File: config.mk
export PLATFORM = ihp-sg13g2
export DESIGN_NAME = div_seq_nbit_flat
export DESIGN_NICKNAME = d
export VERILOG_FILES = /design/src/rtl/div_seq_nbit_pkg.sv /design/src/rtl/div_seq_nbit_if.sv /design/src/rtl/div_seq_nbit_step.sv /design/src/rtl/div_seq_nbit.sv /design/src/flat_wrapper.sv
export SDC_FILE = /design/constraint.sdc
export NUM_CORES = 1
export LEC_CHECK = 0
export ABC_AREA = 1
export ABC_CLOCK_PERIOD_IN_PS = 4900
export BUFFER_PORTS_ARGS = -buffer_cell sg13g2_buf_2
export CELL_PAD_IN_SITES_DETAIL_PLACEMENT = 1
export CELL_PAD_IN_SITES_GLOBAL_PLACEMENT = 2
export CORE_ASPECT_RATIO = 1.25
export CORE_MARGIN = 22
export CORE_UTILIZATION = 39
export CTS_CLUSTER_SIZE = 8
export DETAILED_ROUTE_END_ITERATION = 7
export GPL_TIMING_DRIVEN = 0
export PLACE_DENSITY_LB_ADDON = 0.12
export SYNTH_ARGS = -nofsm -noshare
export SYNTH_HDL_FRONTEND = slang
export SYNTH_SLANG_ARGS = --single-unit
File: constraint.sdc
create_clock -name clk -period 4.9 [get_ports clk]
set_clock_uncertainty 0.2 [all_clocks]
set_input_delay 0.98 -clock clk [delete_from_list [all_inputs] [get_ports clk]]
set_output_delay 0.98 -clock clk [all_outputs]
set_load 0.01 [all_outputs]
File: src/rtl/div_seq_nbit_pkg.sv
// Shared types and helpers for the sequential 2N/N divider.
// abs_n works on a fixed wide container; callers sign-extend into it (supports N <= 63).
package div_seq_nbit_pkg;

   localparam int unsigned ST_W  = 2;
   localparam int unsigned ABS_W = 128;

   typedef enum logic [ST_W-1:0] {
      IDLE = 2'd0,
      CALC = 2'd1,
      FIX  = 2'd2
   } state_e;

   function automatic logic [ABS_W-1:0] abs_n(input logic [ABS_W-1:0] x);
      return x[ABS_W-1] ? -x : x;
   endfunction

endpackage

File: src/rtl/div_seq_nbit_if.sv
// Handshake and operand/result bundle between the ALU op decoder and the divider.
interface div_seq_nbit_if #(parameter int unsigned N = 16);

   logic           start;
   logic           signed_op;
   logic [2*N-1:0] a;
   logic [N-1:0]   b;
   logic           busy;
   logic           done;
   logic [N-1:0]   cat;
   logic [N-1:0]   rest;
   logic           div_zero;
   logic           ovf;

   modport master (
      output start, signed_op, a, b,
      input  busy, done, cat, rest, div_zero, ovf
   );

   modport slave (
      input  start, signed_op, a, b,
      output busy, done, cat, rest, div_zero, ovf
   );

endinterface

File: src/rtl/div_seq_nbit_step.sv
// One combinational non-restoring division step on the (A, Q) pair with divisor M.
module div_nr_step #(
   parameter int unsigned N = 16
) (
   input  logic [N:0]   a_i,
   input  logic [N-1:0] q_i,
   input  logic [N-1:0] m_i,
   output logic [N:0]   a_o,
   output logic [N-1:0] q_o
);

   logic [N:0] shifted;

   // Sign is decided on the stored A; the shifted value may wrap but the result lands in range.
   always_comb begin
      shifted = {a_i[N-1:0], q_i[N-1]};
      if (a_i[N]) begin
         a_o = shifted + {1'b0, m_i};
      end else begin
         a_o = shifted - {1'b0, m_i};
      end
      q_o = {q_i[N-2:0], ~a_o[N]};
   end

endmodule

File: src/rtl/div_seq_nbit.sv
// Multicycle 2N/N divider, one quotient bit per clock, optional two's-complement mode.
// Operands are divided as magnitudes; signs and exception flags are applied in FIX.
module div_seq_nbit
   import div_seq_nbit_pkg::*;
#(
   parameter int unsigned N = 16
) (
   input  logic         clk,
   input  logic         rst,
   div_seq_nbit_if.slave bus
);

   localparam int unsigned  CW   = $clog2(N + 1);
   localparam logic [N-1:0] HALF = {1'b1, {(N-1){1'b0}}};

   state_e state_q, state_d;
   logic   busy, load, step_en, fix_en;

   logic [ABS_W-1:0] a_ext, b_ext;
   logic [2*N-1:0]   mag_a;
   logic [N-1:0]     mag_b;
   logic             exc_in;

   logic [N:0]   acc_q, acc_nx;
   logic [N-1:0] quo_q, quo_nx, m_q;
   logic [CW-1:0] count_q;
   logic          sgnq_q, sgnr_q, sop_q, dz_q, exc_q;

   logic [N-1:0] rem_mag, cat_d, rest_d, cat_q, rest_q;
   logic         divz_d, ovf_d, divz_q, ovf_q, done_q, sovf;

   always_comb begin
      a_ext  = {{(ABS_W-2*N){bus.signed_op & bus.a[2*N-1]}}, bus.a};
      b_ext  = {{(ABS_W-N){bus.signed_op & bus.b[N-1]}}, bus.b};
      mag_a  = (2*N)'(abs_n(a_ext));
      mag_b  = N'(abs_n(b_ext));
      exc_in = (mag_b == '0) || (mag_a[2*N-1:N] >= mag_b);
   end

   always_ff @(posedge clk or posedge rst) begin
      if (rst) state_q <= IDLE;
      else     state_q <= state_d;
   end

   always_comb begin
      state_d = state_q;
      unique case (state_q)
         IDLE:    if (bus.start) state_d = exc_in ? FIX : CALC;
         CALC:    if (count_q == CW'(N - 1)) state_d = FIX;
         FIX:     state_d = IDLE;
         default: state_d = IDLE;
      endcase
   end

   always_comb begin
      busy    = (state_q != IDLE);
      load    = (state_q == IDLE) && bus.start;
      step_en = (state_q == CALC);
      fix_en  = (state_q == FIX);
   end

   div_nr_step #(.N(N)) u_step (
      .a_i (acc_q),
      .q_i (quo_q),
      .m_i (m_q),
      .a_o (acc_nx),
      .q_o (quo_nx)
   );

   // On the div-by-zero path Q still holds |a| low half, so re-signing it recovers raw a[N-1:0].
   always_comb begin
      rem_mag = acc_q[N] ? (acc_q[N-1:0] + m_q) : acc_q[N-1:0];
      sovf    = sop_q && (sgnq_q ? (quo_q > HALF) : (quo_q >= HALF));
      cat_d   = sgnq_q ? -quo_q : quo_q;
      rest_d  = sgnr_q ? -rem_mag : rem_mag;
      divz_d  = 1'b0;
      ovf_d   = 1'b0;
      if (dz_q) begin
         cat_d  = '1;
         rest_d = sgnr_q ? -quo_q : quo_q;
         divz_d = 1'b1;
      end else if (exc_q || sovf) begin
         cat_d  = '1;
         rest_d = '0;
         ovf_d  = 1'b1;
      end
   end

   always_ff @(posedge clk or posedge rst) begin
      if (rst) begin
         acc_q   <= '0;
         quo_q   <= '0;
         m_q     <= '0;
         count_q <= '0;
         sgnq_q  <= 1'b0;
         sgnr_q  <= 1'b0;
         sop_q   <= 1'b0;
         dz_q    <= 1'b0;
         exc_q   <= 1'b0;
         cat_q   <= '0;
         rest_q  <= '0;
         divz_q  <= 1'b0;
         ovf_q   <= 1'b0;
         done_q  <= 1'b0;
      end else begin
         done_q <= fix_en;
         if (load) begin
            acc_q   <= {1'b0, mag_a[2*N-1:N]};
            quo_q   <= mag_a[N-1:0];
            m_q     <= mag_b;
            count_q <= '0;
            sgnq_q  <= bus.signed_op & (bus.a[2*N-1] ^ bus.b[N-1]);
            sgnr_q  <= bus.signed_op & bus.a[2*N-1];
            sop_q   <= bus.signed_op;
            dz_q    <= (mag_b == '0);
            exc_q   <= exc_in;
         end else if (step_en) begin
            acc_q   <= acc_nx;
            quo_q   <= quo_nx;
            count_q <= count_q + CW'(1);
         end else if (fix_en) begin
            cat_q  <= cat_d;
            rest_q <= rest_d;
            divz_q <= divz_d;
            ovf_q  <= ovf_d;
         end
      end
   end

   assign bus.busy     = busy;
   assign bus.done     = done_q;
   assign bus.cat      = cat_q;
   assign bus.rest     = rest_q;
   assign bus.div_zero = divz_q;
   assign bus.ovf      = ovf_q;

endmodule
File: src/flat_wrapper.sv
// flat-port wrapper written by rule: the top's interface ports become plain ports
module div_seq_nbit_flat import div_seq_nbit_pkg::*;
#(
   parameter int unsigned N = 16
)
  (clk, rst, bus_start, bus_signed_op, bus_a, bus_b, bus_busy, bus_done, bus_cat, bus_rest, bus_div_zero, bus_ovf);
  div_seq_nbit_if #(.N(N)) bus_i ();
  input  logic clk;
  input  logic rst;
  input wire logic [$bits(bus_i.start)-1:0] bus_start;
  input wire logic [$bits(bus_i.signed_op)-1:0] bus_signed_op;
  input wire logic [$bits(bus_i.a)-1:0] bus_a;
  input wire logic [$bits(bus_i.b)-1:0] bus_b;
  output wire logic [$bits(bus_i.busy)-1:0] bus_busy;
  output wire logic [$bits(bus_i.done)-1:0] bus_done;
  output wire logic [$bits(bus_i.cat)-1:0] bus_cat;
  output wire logic [$bits(bus_i.rest)-1:0] bus_rest;
  output wire logic [$bits(bus_i.div_zero)-1:0] bus_div_zero;
  output wire logic [$bits(bus_i.ovf)-1:0] bus_ovf;
  assign bus_i.start = bus_start;
  assign bus_i.signed_op = bus_signed_op;
  assign bus_i.a = bus_a;
  assign bus_i.b = bus_b;
  assign bus_busy = bus_i.busy;
  assign bus_done = bus_i.done;
  assign bus_cat = bus_i.cat;
  assign bus_rest = bus_i.rest;
  assign bus_div_zero = bus_i.div_zero;
  assign bus_ovf = bus_i.ovf;
  div_seq_nbit #(.N(N)) u_core (.clk(clk), .rst(rst), .bus(bus_i));
endmodule
## Yosys cells after proc, flatten, opt, wreduce, memory -nomap -nowiden

Cells that the tools add are included.

| cells by class | value |
|---|---|
| reductions and logical operators | 10 |
| muxes and demuxes | 25 |
| add/sub/neg operators | 8 |
| eq/ne operators | 5 |
| bitwise gates (word level) | 7 |
| $lt $le $gt $ge | 3 |

Operator list:

| operator | count |
|---|---|
| $mux W16 | 11 |
| $mux W17 | 3 |
| $neg A16 Y16 | 3 |
| $mux W32 | 1 |
| $neg A32 Y32 | 1 |
| $add A17 B16 Y17 | 1 |
| $sub A17 B16 Y17 | 1 |
| $add A16 B16 Y16 | 1 |
| $ge A16 B16 Y1 | 1 |
| $ge A16 B16 Y1 const B | 1 |
| $gt A16 B16 Y1 const B | 1 |
| $logic_not A16 Y1 | 1 |
| $mux W5 | 2 |
| $mux W2 | 3 |
| $add A5 B1 Y5 const B | 1 |
| $eq A5 B4 Y1 const B | 1 |
| $mux W1 | 4 |
| $ne A2 B2 Y1 const B | 2 |
| $pmux W2 S2 | 1 |
| $reduce_bool A2 Y1 | 2 |
| $and A1 B1 Y1 | 3 |
| $not A1 Y1 | 3 |
| $reduce_and A3 Y1 | 1 |
| $eq A2 B1 Y1 const B | 1 |
| other kinds (6) | 8 |

| word-level totals | value |
|---|---|
| output and inout port bits | 36 |
| register bits | 96 |
| input bits | 52 |
| word-level logic and storage cells | 73 |

## Logic depth before layout (Yosys ltp)

Gate-level depths: netlist of run 1.

| logic depth | value |
|---|---|
| word-level depth | 7 |
| gate-level depth with buffers | 31 |
| depth with buffers taken out | 31 |

## Modules after synthesis

Synthesis of run 1 repeated with hierarchy kept, for this count alone.

| second synthesis, totals | value |
|---|---|
| cells, all modules | 1213 |
| area, all modules | 14452.0 um^2 |

Modules (own cells, without submodules):

| module | cells each | sequential area each (um^2) | area an instance (um^2) | instances |
|---|---|---|---|---|
| div_seq_nbit | 999 | 4702.9 | 12534.2 | 1 |
| div_nr_step | 214 | 0.0 | 1917.8 | 1 |

## Least setup slack after synthesis of run 1

Ideal clock, no wire load.

| timing path | value |
|---|---|
| kind | input port to flip-flop |
| start | in bus_a[1] |
| end | reg u_core.exc_q |
| data required time | 4583 ps |
| stages | 28 |
| buffers on the path | 0 |
| slack | 1425 ps |
| library setup time | 117 ps |
| arrival time | 3158 ps |
| path through | nor2_2 nand3_1 nor2_2 nand2_2 nor2_2 nand2_2 nor2_2 nand2_2 nor2_2 inv_2 nor2_2 nand2_2 nor2_2 nand4_1 nor2_2 nand4_1 nor2_2 nand3_1 nand2_2 and2_2 nor2_2 nor2_1 nand2_1 nor2b_2 nand2_2 nand2_2 nand2_2 nand2_2 |

| between the ends | value |
|---|---|
| longest elaborated chain between the ends | 4 |

RTL lines:

| element | line | source |
|---|---|---|
| start: declaration | flat_wrapper.sv:12 | `input wire logic [$bits(bus_i.a)-1:0] bus_a;` |
| $neg A32 Y32 | div_seq_nbit_pkg.sv:15 | `return x[ABS_W-1] ? -x : x;` |
| $mux W32 | div_seq_nbit_pkg.sv:15 |  |
| $ge A16 B16 Y1 | div_seq_nbit.sv:37 | `exc_in = (mag_b == '0) \|\| (mag_a[2*N-1:N] >= mag_b);` |
| $logic_or A1 B1 Y1 | div_seq_nbit.sv:37 |  |
| end signal: assignment | div_seq_nbit.sv:116 | `exc_q <= exc_in;` |
| end: declaration | div_seq_nbit.sv:27 | `logic sgnq_q, sgnr_q, sop_q, dz_q, exc_q;` |

Every way passes these cells.
A chain may end at the register's enable or synchronous reset.

## Worst setup path in the final report of run 1

| timing path | value |
|---|---|
| start | in bus_a[0] |
| end | reg u_core.exc_q |

The elaborated chain is that of the path after synthesis.

==> run_results.csv, run 1 <==
group,metric,value,unit
status,status,"complete, but fails checks",
status,violations,"fanout limit",
global_route,gr-total-overflow,0,
floorplanning,core.rowCount,55,
drt,ant_nets,0,
drt,finalWirelength,39200,um
clocking,clock_path_buffers,2,
critical_path,crit_slowest_cell,"nand4_1",
synthesis,netlist_area,14100,sq um
synthesis,mappedNetlistNets,1258,
critical_path,r2r_start,"u_core.quo_q[0]$_DFFE_PP0P_",
timing,fin_tns_setup,0,ns
synthesis,synth.area.top_cells,"dfrbpq_1 33%, nand2_1 13%, nor2_1 7.4%",
critical_path,required,4.88,ns
placed_design,placed_cell_area,15300,sq um
floorplanning,fp.dieW,214,um
drt,drc,0,
global_route,grt_pass1_wl,59000,um
placed_design,place_ws,0.640,ns
critical_path,crit_arrival,3.95,ns
drt,vias_per_cell,5.98,
placed_design,dp_hpwl,33300,um
timing,fmax,252,MHz
timing,setup_viol,0,
power_and_ir_drop,switching_power,0.00211,W
synthesis,yosysWarnings,1,
floorplanning,taps,0,
drt,vias,8182,
synthesis,yosysTopAreaCellShare,33.5,%
floorplanning,fp.dieH,256,um
clocking,insertion_delay,0.30,ns
worst_hold_path,hp-start,"u_core.bus.div_zero$_DFFE_PP0P_",
timing,drv_slew,0,
timing,drv_fanout,1,
floorplanning,die-area,54800,sq um
clocking,cts_hold_buf,0,
critical_path,reg2reg_slack,1.23,ns
power_and_ir_drop,power.clock.fraction,14.3,%
placed_design,port_buffers,87,
power_and_ir_drop,power_density,323,nW/um^2
critical_path,startpoint_type,"primary input",
global_route,first_global_vias,8413,
clocking,cts_tree,"done",
timing,max-slew-margin-rel,87.9,%
global_route,grt.total_usage,9.71,%
placed_design,place_inst,1351,
floorplanning,ios,88,
power_and_ir_drop,p_int,0.00306,W
synthesis,syn-instance-count,1206,
floorplanning,initial_core_util,39.9,%
synthesis,yosysTopAreaCell,"dfrbpq_1",
critical_path,rr_worst_depth,28,
clocking,postCtsResizedCells,0,
timing,hold_viol_final,0,
critical_path,critPathKind,"in2reg",
critical_path,crit_fanout,6,
timing,tightest_slew,0.305,ns
timing,fin_crit_sh,80.9,%
worst_hold_path,hp-class,"reg2reg",
synthesis,ys_ff_latch,96,
power_and_ir_drop,seq_power_share,34.0,%
worst_hold_path,min_path_cells,2,
finish,fillers,2730,
synthesis,syn_area_per_cell,11.7,sq um
critical_path,r2r-end,"u_core.bus.rest[7]$_DFFE_PP0P_",
floorplanning,coreArea,35200,sq um
critical_path,crit_path_end_kind,"flip-flop",
finish,fin_area,16000,sq um
finish,final_nets,1422,
drt,first_pass_iters,5,
clocking,cts_max_level,4,
placed_design,gp_congestion,0.503,
finish,layout.cells.non_filler,1368,
synthesis,ys_seq_area_share,33.5,%
drt,dr_wl_metal3,16100,um
finish,synthToLayoutAreaGrowth,13.9,%
timing,setup_slack,0.934,ns
timing,layout_min_cycle_time,3.97,ns
clocking,clkSinkCount,96,
drt,wl_metal2,21000,um
synthesis,synth_cell_types,28,
clocking,cts_setup_buffers,0,
finish,diodes,0,
flow_run,max_cap_viol_count,0,
critical_path,crit_path_frequent_cell,"nor2_2",
worst_hold_path,hold_end,"u_core.bus.div_zero$_DFFE_PP0P_",
power_and_ir_drop,ir_drop,0.00934,V
clocking,cts_root_buf,"buf_8",
drt,wl_per_cell,28.7,um
power_and_ir_drop,finalPower,0.00516,W
finish,drive_gt1_share,10.0,%
power_and_ir_drop,power_frac_comb,51.6,%
clocking,clk_pin_slew_worst_paths,0.03,ns
drt,wl_metal4,2170,um
power_and_ir_drop,switching_share,40.8,%
power_and_ir_drop,p_leak,1130,nW
critical_path,max_stage_delay,0.28,ns
timing,rsz0062_at_grt,"false",
global_route,antenna_found_initial,0,
clocking,numCtsBuffers,17,
global_route,grt_max_degree,17,
drt,drt-initial-drc-count,417,
-- synth_stat cells (all sizes together) --
library cell	instances
xnor2	59
o21ai	72
and2	9
nand4	5
nand2	256
a22oi	44
a21o	7
nand3	82
nor2	155
nand2b	20
xor2	18
dfrbpq	96
nand3b	23
inv	168
a21oi	110
nor3	11
buf	60
nor2b	7
mux2	1
or2	2
a221oi	1
-- cell type report --
type | instances | area [sq um] | area share (%)
Clock buffer | 17 | 749 | 4.68
Sequential cell | 96 | 4700 | 29.4
Multi-Input combinational cell | 882 | 7990 | 49.9
Buffer | 60 | 441 | 2.75
Inverter | 168 | 916 | 5.72
Timing Repair Buffer | 145 | 1210 | 7.56
-- worst max-delay path, delay by kind of cell --
family,cells,cell delay [ns]
buffers and inverters,2,0.14
AND/OR/NAND/NOR,28,2.84
-- state kept, by name (all words and copies together) (netlist names) --
register             flops
u_core.exc_q             1
u_core.bus.cat          16
u_core.dz_q              1
u_core.bus.done          1
u_core.state_q           2
u_core.quo_q            16
u_core.bus.div_zero      1
u_core.bus.rest         16
u_core.m_q              16
u_core.sgnr_q            1
u_core.bus.ovf           1
u_core.sop_q             1
u_core.count_q           5
u_core.sgnq_q            1
u_core.acc_q            17
-- power by group through the flow --
stage	clock network, W	registers, W	logic, W
after floorplan	0	0.00174	0.00185
after global placement	0	0.00177	0.00252
after detailed placement	0	0.00177	0.00266
after CTS	0.000751	0.00176	0.00268
after global routing	0.000781	0.00180	0.00302
final	0.000739	0.00176	0.00267
-- cell usage in the layout, fill, tap and decap left out, types with 59 or more instances in the layout --
cell / instances
nand2_1: 243
inv_1: 167
nor2_1: 143
buf_1: 115
a21oi_1: 110
dfrbpq_1: 96
buf_2: 90
nand3_1: 82
o21ai_1: 72
xnor2_1: 59
-- cell families after synthesis --
family          share of synthesized area [%]
compound gates                           15.9
xor+xnor                                 7.95
buf+inv                                  9.66
flops                                    33.5
mux                                     0.129
simple gates                             32.9
-- metrics by stage --
stage	hold WS, ns	util [%]
2_1_floorplan	0.0765	-
3_3_place_gp	0.0779	42.1
3_5_place_dp	0.0815	43.3
4_1_cts	0.0910	45.5
5_1_grt	0.103	45.5
6_report	0.0871	45.5
-- layer usage --
metal | global-route usage [%] | part of all wire, % | vias up
Metal5 | 0 | 0 | -
Metal1 | - | - | 4255
Metal3 | 14.2 | 41 | 204
Metal2 | 25.3 | 53 | 3723
Metal4 | 0.648 | 5.5 | 0
-- worst max-delay path by stage --
stage / from / to / slack, ns / depth (start not counted)
2_1_floorplan: bus_a[1] / u_core.exc_q$_DFFE_PP0P_ / 1.42 / 28
3_3_place_gp: bus_a[0] / u_core.exc_q$_DFFE_PP0P_ / 0.68 / 29
3_5_place_dp: bus_a[0] / u_core.exc_q$_DFFE_PP0P_ / 0.64 / 29
4_1_cts: bus_a[0] / u_core.exc_q$_DFFE_PP0P_ / 0.96 / 29
5_1_grt: bus_a[0] / u_core.exc_q$_DFFE_PP0P_ / 0.57 / 29
6_report: bus_a[0] / u_core.exc_q$_DFFE_PP0P_ / 0.93 / 30
(Power assumes the default switching activity.)
==> run 2, diff against run 1 <==
--- a/config.mk
+++ b/config.mk
@@ -5,8 +5,8 @@
 export SDC_FILE = /design/constraint.sdc
 export NUM_CORES = 1
 export LEC_CHECK = 0
-export ABC_AREA = 1
-export ABC_CLOCK_PERIOD_IN_PS = 4900
+export ABC_AREA = 0
+export ABC_CLOCK_PERIOD_IN_PS = 3700
 export BUFFER_PORTS_ARGS = -buffer_cell sg13g2_buf_2
 export CELL_PAD_IN_SITES_DETAIL_PLACEMENT = 1
 export CELL_PAD_IN_SITES_GLOBAL_PLACEMENT = 2
==> constraint.sdc (replaced) <==
create_clock -name clk -period 3.7 [get_ports clk]
set_clock_uncertainty 0.2 [all_clocks]
set_input_delay 0.74 -clock clk [delete_from_list [all_inputs] [get_ports clk]]
set_output_delay 0.74 -clock clk [all_outputs]
set_load 0.01 [all_outputs]
==> run 2 against run 1 <==
  * The run still ends with fanout limit unresolved
  * Worst setup slack got worse by 0.72 ns
  * Register-to-register slack got worse by 0.95 ns
  * Clock-buffer cell count unchanged
  * Wire length increased by 10%
  * Flip-flop and latch count unchanged
  * Sequential share of layout area decreased by 1.9 points
  * Final area increased by 6.9%
  * Worst hold slack got worse by 0.0048 ns
  * First-iteration DRC count increased by 18%
  * Largest power group unchanged
==> run_results.csv, run 2 <==
group,metric,value,unit
status,status,"complete, but fails checks",
status,violations,"fanout limit",
drt,ant_nets,0,
worst_hold_path,hp-start,"u_core.bus.rest[2]$_DFFE_PP0P_",
critical_path,r2r_start,"u_core.acc_q[1]$_DFFE_PP0P_",
global_route,antenna_found_initial,0,
placed_design,port_buffers,80,
power_and_ir_drop,seq_power_share,29.3,%
clocking,clock_path_buffers,2,
synthesis,synth_top_cells_by_count,"133 x o21ai_1, 126 x nand2_1, 96 x dfrbpq_1",
critical_path,crit_path_frequent_cell,"buf_1",
critical_path,critPathKind,"in2reg",
power_and_ir_drop,power.clock.fraction,13.0,%
finish,final_cell_mix,"155 x buf_1, 133 x o21ai_1, 126 x nand2_1",
timing,drv_fanout,1,
drt,first_pass_iters,4,
clocking,cts_max_level,4,
global_route,first_global_vias,8902,
finish,largest_reg_flops,17,
drt,vias_per_cell,6.60,
timing,layout_min_cycle_time,3.48,ns
timing,fmax,287,MHz
timing,max-slew-margin-rel,83.2,%
drt,wl_per_cell,32.9,um
finish,drive_gt1_share,10.9,%
finish,top_register,"u_core.acc_q",
floorplanning,fp.dieW,220,um
timing,hold_viol_final,0,
critical_path,crit_fanout,8,
flow_run,max_cap_viol_count,0,
floorplanning,taps,0,
finish,layout_commonest_cell,"buf_1",
global_route,gr-total-overflow,0,
timing,fin_crit_sh,94.1,%
critical_path,crit_path_end_kind,"flip-flop",
clocking,cts_tree,"done",
synthesis,yosysWarnings,1,
synthesis,synth_flop_cell,"dfrbpq_1",
floorplanning,initial_core_util,39.9,%
synthesis,synth_most_common_cell,"o21ai_1",
synthesis,synth.area.top_cells,"dfrbpq_1 31%, xnor2_1 9.0%, o21ai_1 8.0%",
power_and_ir_drop,p_leak,1260,nW
critical_path,startpoint_type,"primary input",
worst_hold_path,hp-class,"reg2reg",
critical_path,crit_arrival,3.46,ns
floorplanning,fp.dieH,264,um
timing,tightest_slew,0.422,ns
power_and_ir_drop,ir_drop,0.0146,V
synthesis,yosysTopAreaCell,"dfrbpq_1",
finish,fillers,2795,
clocking,clkSinkCount,96,
placed_design,gp_congestion,0.503,
synthesis,netlist_area,15100,sq um
floorplanning,ios,88,
global_route,grt.total_usage,9.95,%
global_route,grt_pass1_wl,64900,um
timing,setup_viol,0,
clocking,numCtsBuffers,17,
placed_design,dp_hpwl,35800,um
drt,finalWirelength,43300,um
global_route,grt_max_degree,17,
power_and_ir_drop,switching_share,40.8,%
drt,drc,0,
synthesis,mappedNetlistNets,1196,
critical_path,startpoint,"bus_a[0]",
synthesis,synth_cell_types,34,
critical_path,required,3.68,ns
finish,postLayoutCoreUtil,45.2,%
power_and_ir_drop,p_int,0.00448,W
critical_path,crit_slowest_cell,"nor4_1",
power_and_ir_drop,power_density,442,nW/um^2
finish,diodes,0,
timing,fin_tns_setup,0,ns
synthesis,ys_ff_latch,96,
timing,drv_slew,0,
finish,synthToLayoutAreaGrowth,13.4,%
timing,rsz0062_at_grt,"false",
synthesis,ys_seq_area_share,31.2,%
power_and_ir_drop,switching_power,0.00309,W
power_and_ir_drop,power_frac_comb,57.7,%
synthesis,syn_area_per_cell,13.2,sq um
drt,vias,8694,
floorplanning,core.rowCount,57,
clocking,insertion_delay,0.30,ns
drt,drt-initial-drc-count,493,
floorplanning,coreArea,37900,sq um
clocking,cts_root_buf,"buf_8",
critical_path,crit_chain,"buf_2, nor4_1, and4_1, buf_1, and4_1, buf_1, nand2_1, or2_1, buf_1, o21ai_1, xnor2_1, a221oi_1, a22oi_1, a221oi_1, a21oi_1, and2_1, a21o_1",
critical_path,max_stage_delay,0.36,ns
finish,final_nets,1371,
clocking,clk_pin_slew_worst_paths,0.03,ns
synthesis,yosysTopAreaCellShare,31.2,%
floorplanning,die-area,58000,sq um
synthesis,syn-instance-count,1144,
[run 2: changes by cell type after synthesis, moves of 21 or more]
cell / previous run / this run
nand3_1: 82 / 29
nand2_1: 243 / 126
and2_1: 8 / 30
o21ai_1: 72 / 133
buf_2: 3 / 27
nor2_1: 143 / 87
nor3_1: 11 / 32
inv_1: 167 / 41
a221oi_1: 1 / 26
xor2_1: 18 / 53
buf_1: 57 / 80
xnor2_1: 59 / 94
a21o_1: 7 / 32
a21oi_1: 110 / 66
[run 2: path summary, 6_finish.rpt]
| path | to | cells past startpoint | slack (ns) |
|---|---|---|---|
| max | u_core.exc_q$_DFFE_PP0P_ | 17 | 0.22 |
| min | u_core.bus.rest[2]$_DFFE_PP0P_ | 2 | 0.08 |
| max reg2reg | u_core.bus.rest[15]$_DFFE_PP0P_ | 20 | 0.28 |
| min reg2reg | u_core.bus.rest[2]$_DFFE_PP0P_ | 2 | 0.08 |
| max in group asynchronous | u_core.bus.div_zero$_DFFE_PP0P_ | 6 | 1.83 |
| min in group asynchronous | u_core.quo_q[1]$_DFFE_PP0P_ | 4 | 0.84 |
[run 2: logic make-up after synthesis]
logic type	Yosys count	share of synthesized area, %
xor+xnor	147	14.1
flops	96	31.2
mux	10	1.20
buf+inv	159	8.13
compound gates	312	21.1
simple gates	420	24.2
[run 2: timing repair]
action                                  CTS  global route
endpoints found under the setup margin    0             1
hold buffers                              0             0
resized for setup                         0             0
setup buffers                             0             1
[run 2: stage by stage]
| stage | worst slack, ns | total power (W) | hold WS, ns | std cells | instance area (sq um) |
|---|---|---|---|---|---|
| 5_1_grt | 0.0124 | 0.00811 | 0.108 | 1317 | 17100 |
| 2_1_floorplan | 0.647 | 0.00524 | 0.0627 | 1144 | 15100 |
| 4_1_cts | 0.253 | 0.00757 | 0.0858 | 1316 | 17100 |
| 3_5_place_dp | -0.0465 | 0.00656 | 0.0775 | 1299 | 16400 |
| 3_3_place_gp | 0.0435 | 0.00637 | 0.0756 | 1224 | 15800 |
| 6_report | 0.218 | 0.00757 | 0.0822 | 1317 | 17100 |
[run 2: worst max-delay path: cells and delay by family]
kind / cells / cell delay (ns)
AOI/OAI and AO/OA: 6 / 0.84
xor gates and xnor gates: 1 / 0.17
buffers and inverters: 4 / 0.52
and+or+nand+nor: 6 / 1.18
[run 2: area by class of cell]
type	instances	area, sq um	share of cell area, %
plain buffers	118	1000	5.86
clock buffers	17	749	4.38
inverters	41	223	1.30
multi-input cells	889	9160	53.5
flip-flops and latches	96	4700	27.5
repair buffers	156	1280	7.47
[run 2: power by group through the flow]
stage	registers, W	clock network (W)	logic, W
CTS	0.00222	0.000992	0.00435
detailed placement	0.00224	0	0.00433
global placement	0.00224	0	0.00413
floorplan	0.00223	0	0.00301
global route	0.00226	0.00103	0.00482
finish	0.00222	0.000983	0.00437
[run 2: routing by layer]
metal | vias to the layer above | wire length, um | track usage [%]
Metal5 | - | 0 | 0
Metal4 | 0 | 1420 | 0.0611
Metal3 | 181 | 17900 | 14.5
Metal2 | 4183 | 24000 | 26.6
Metal1 | 4330 | - | -
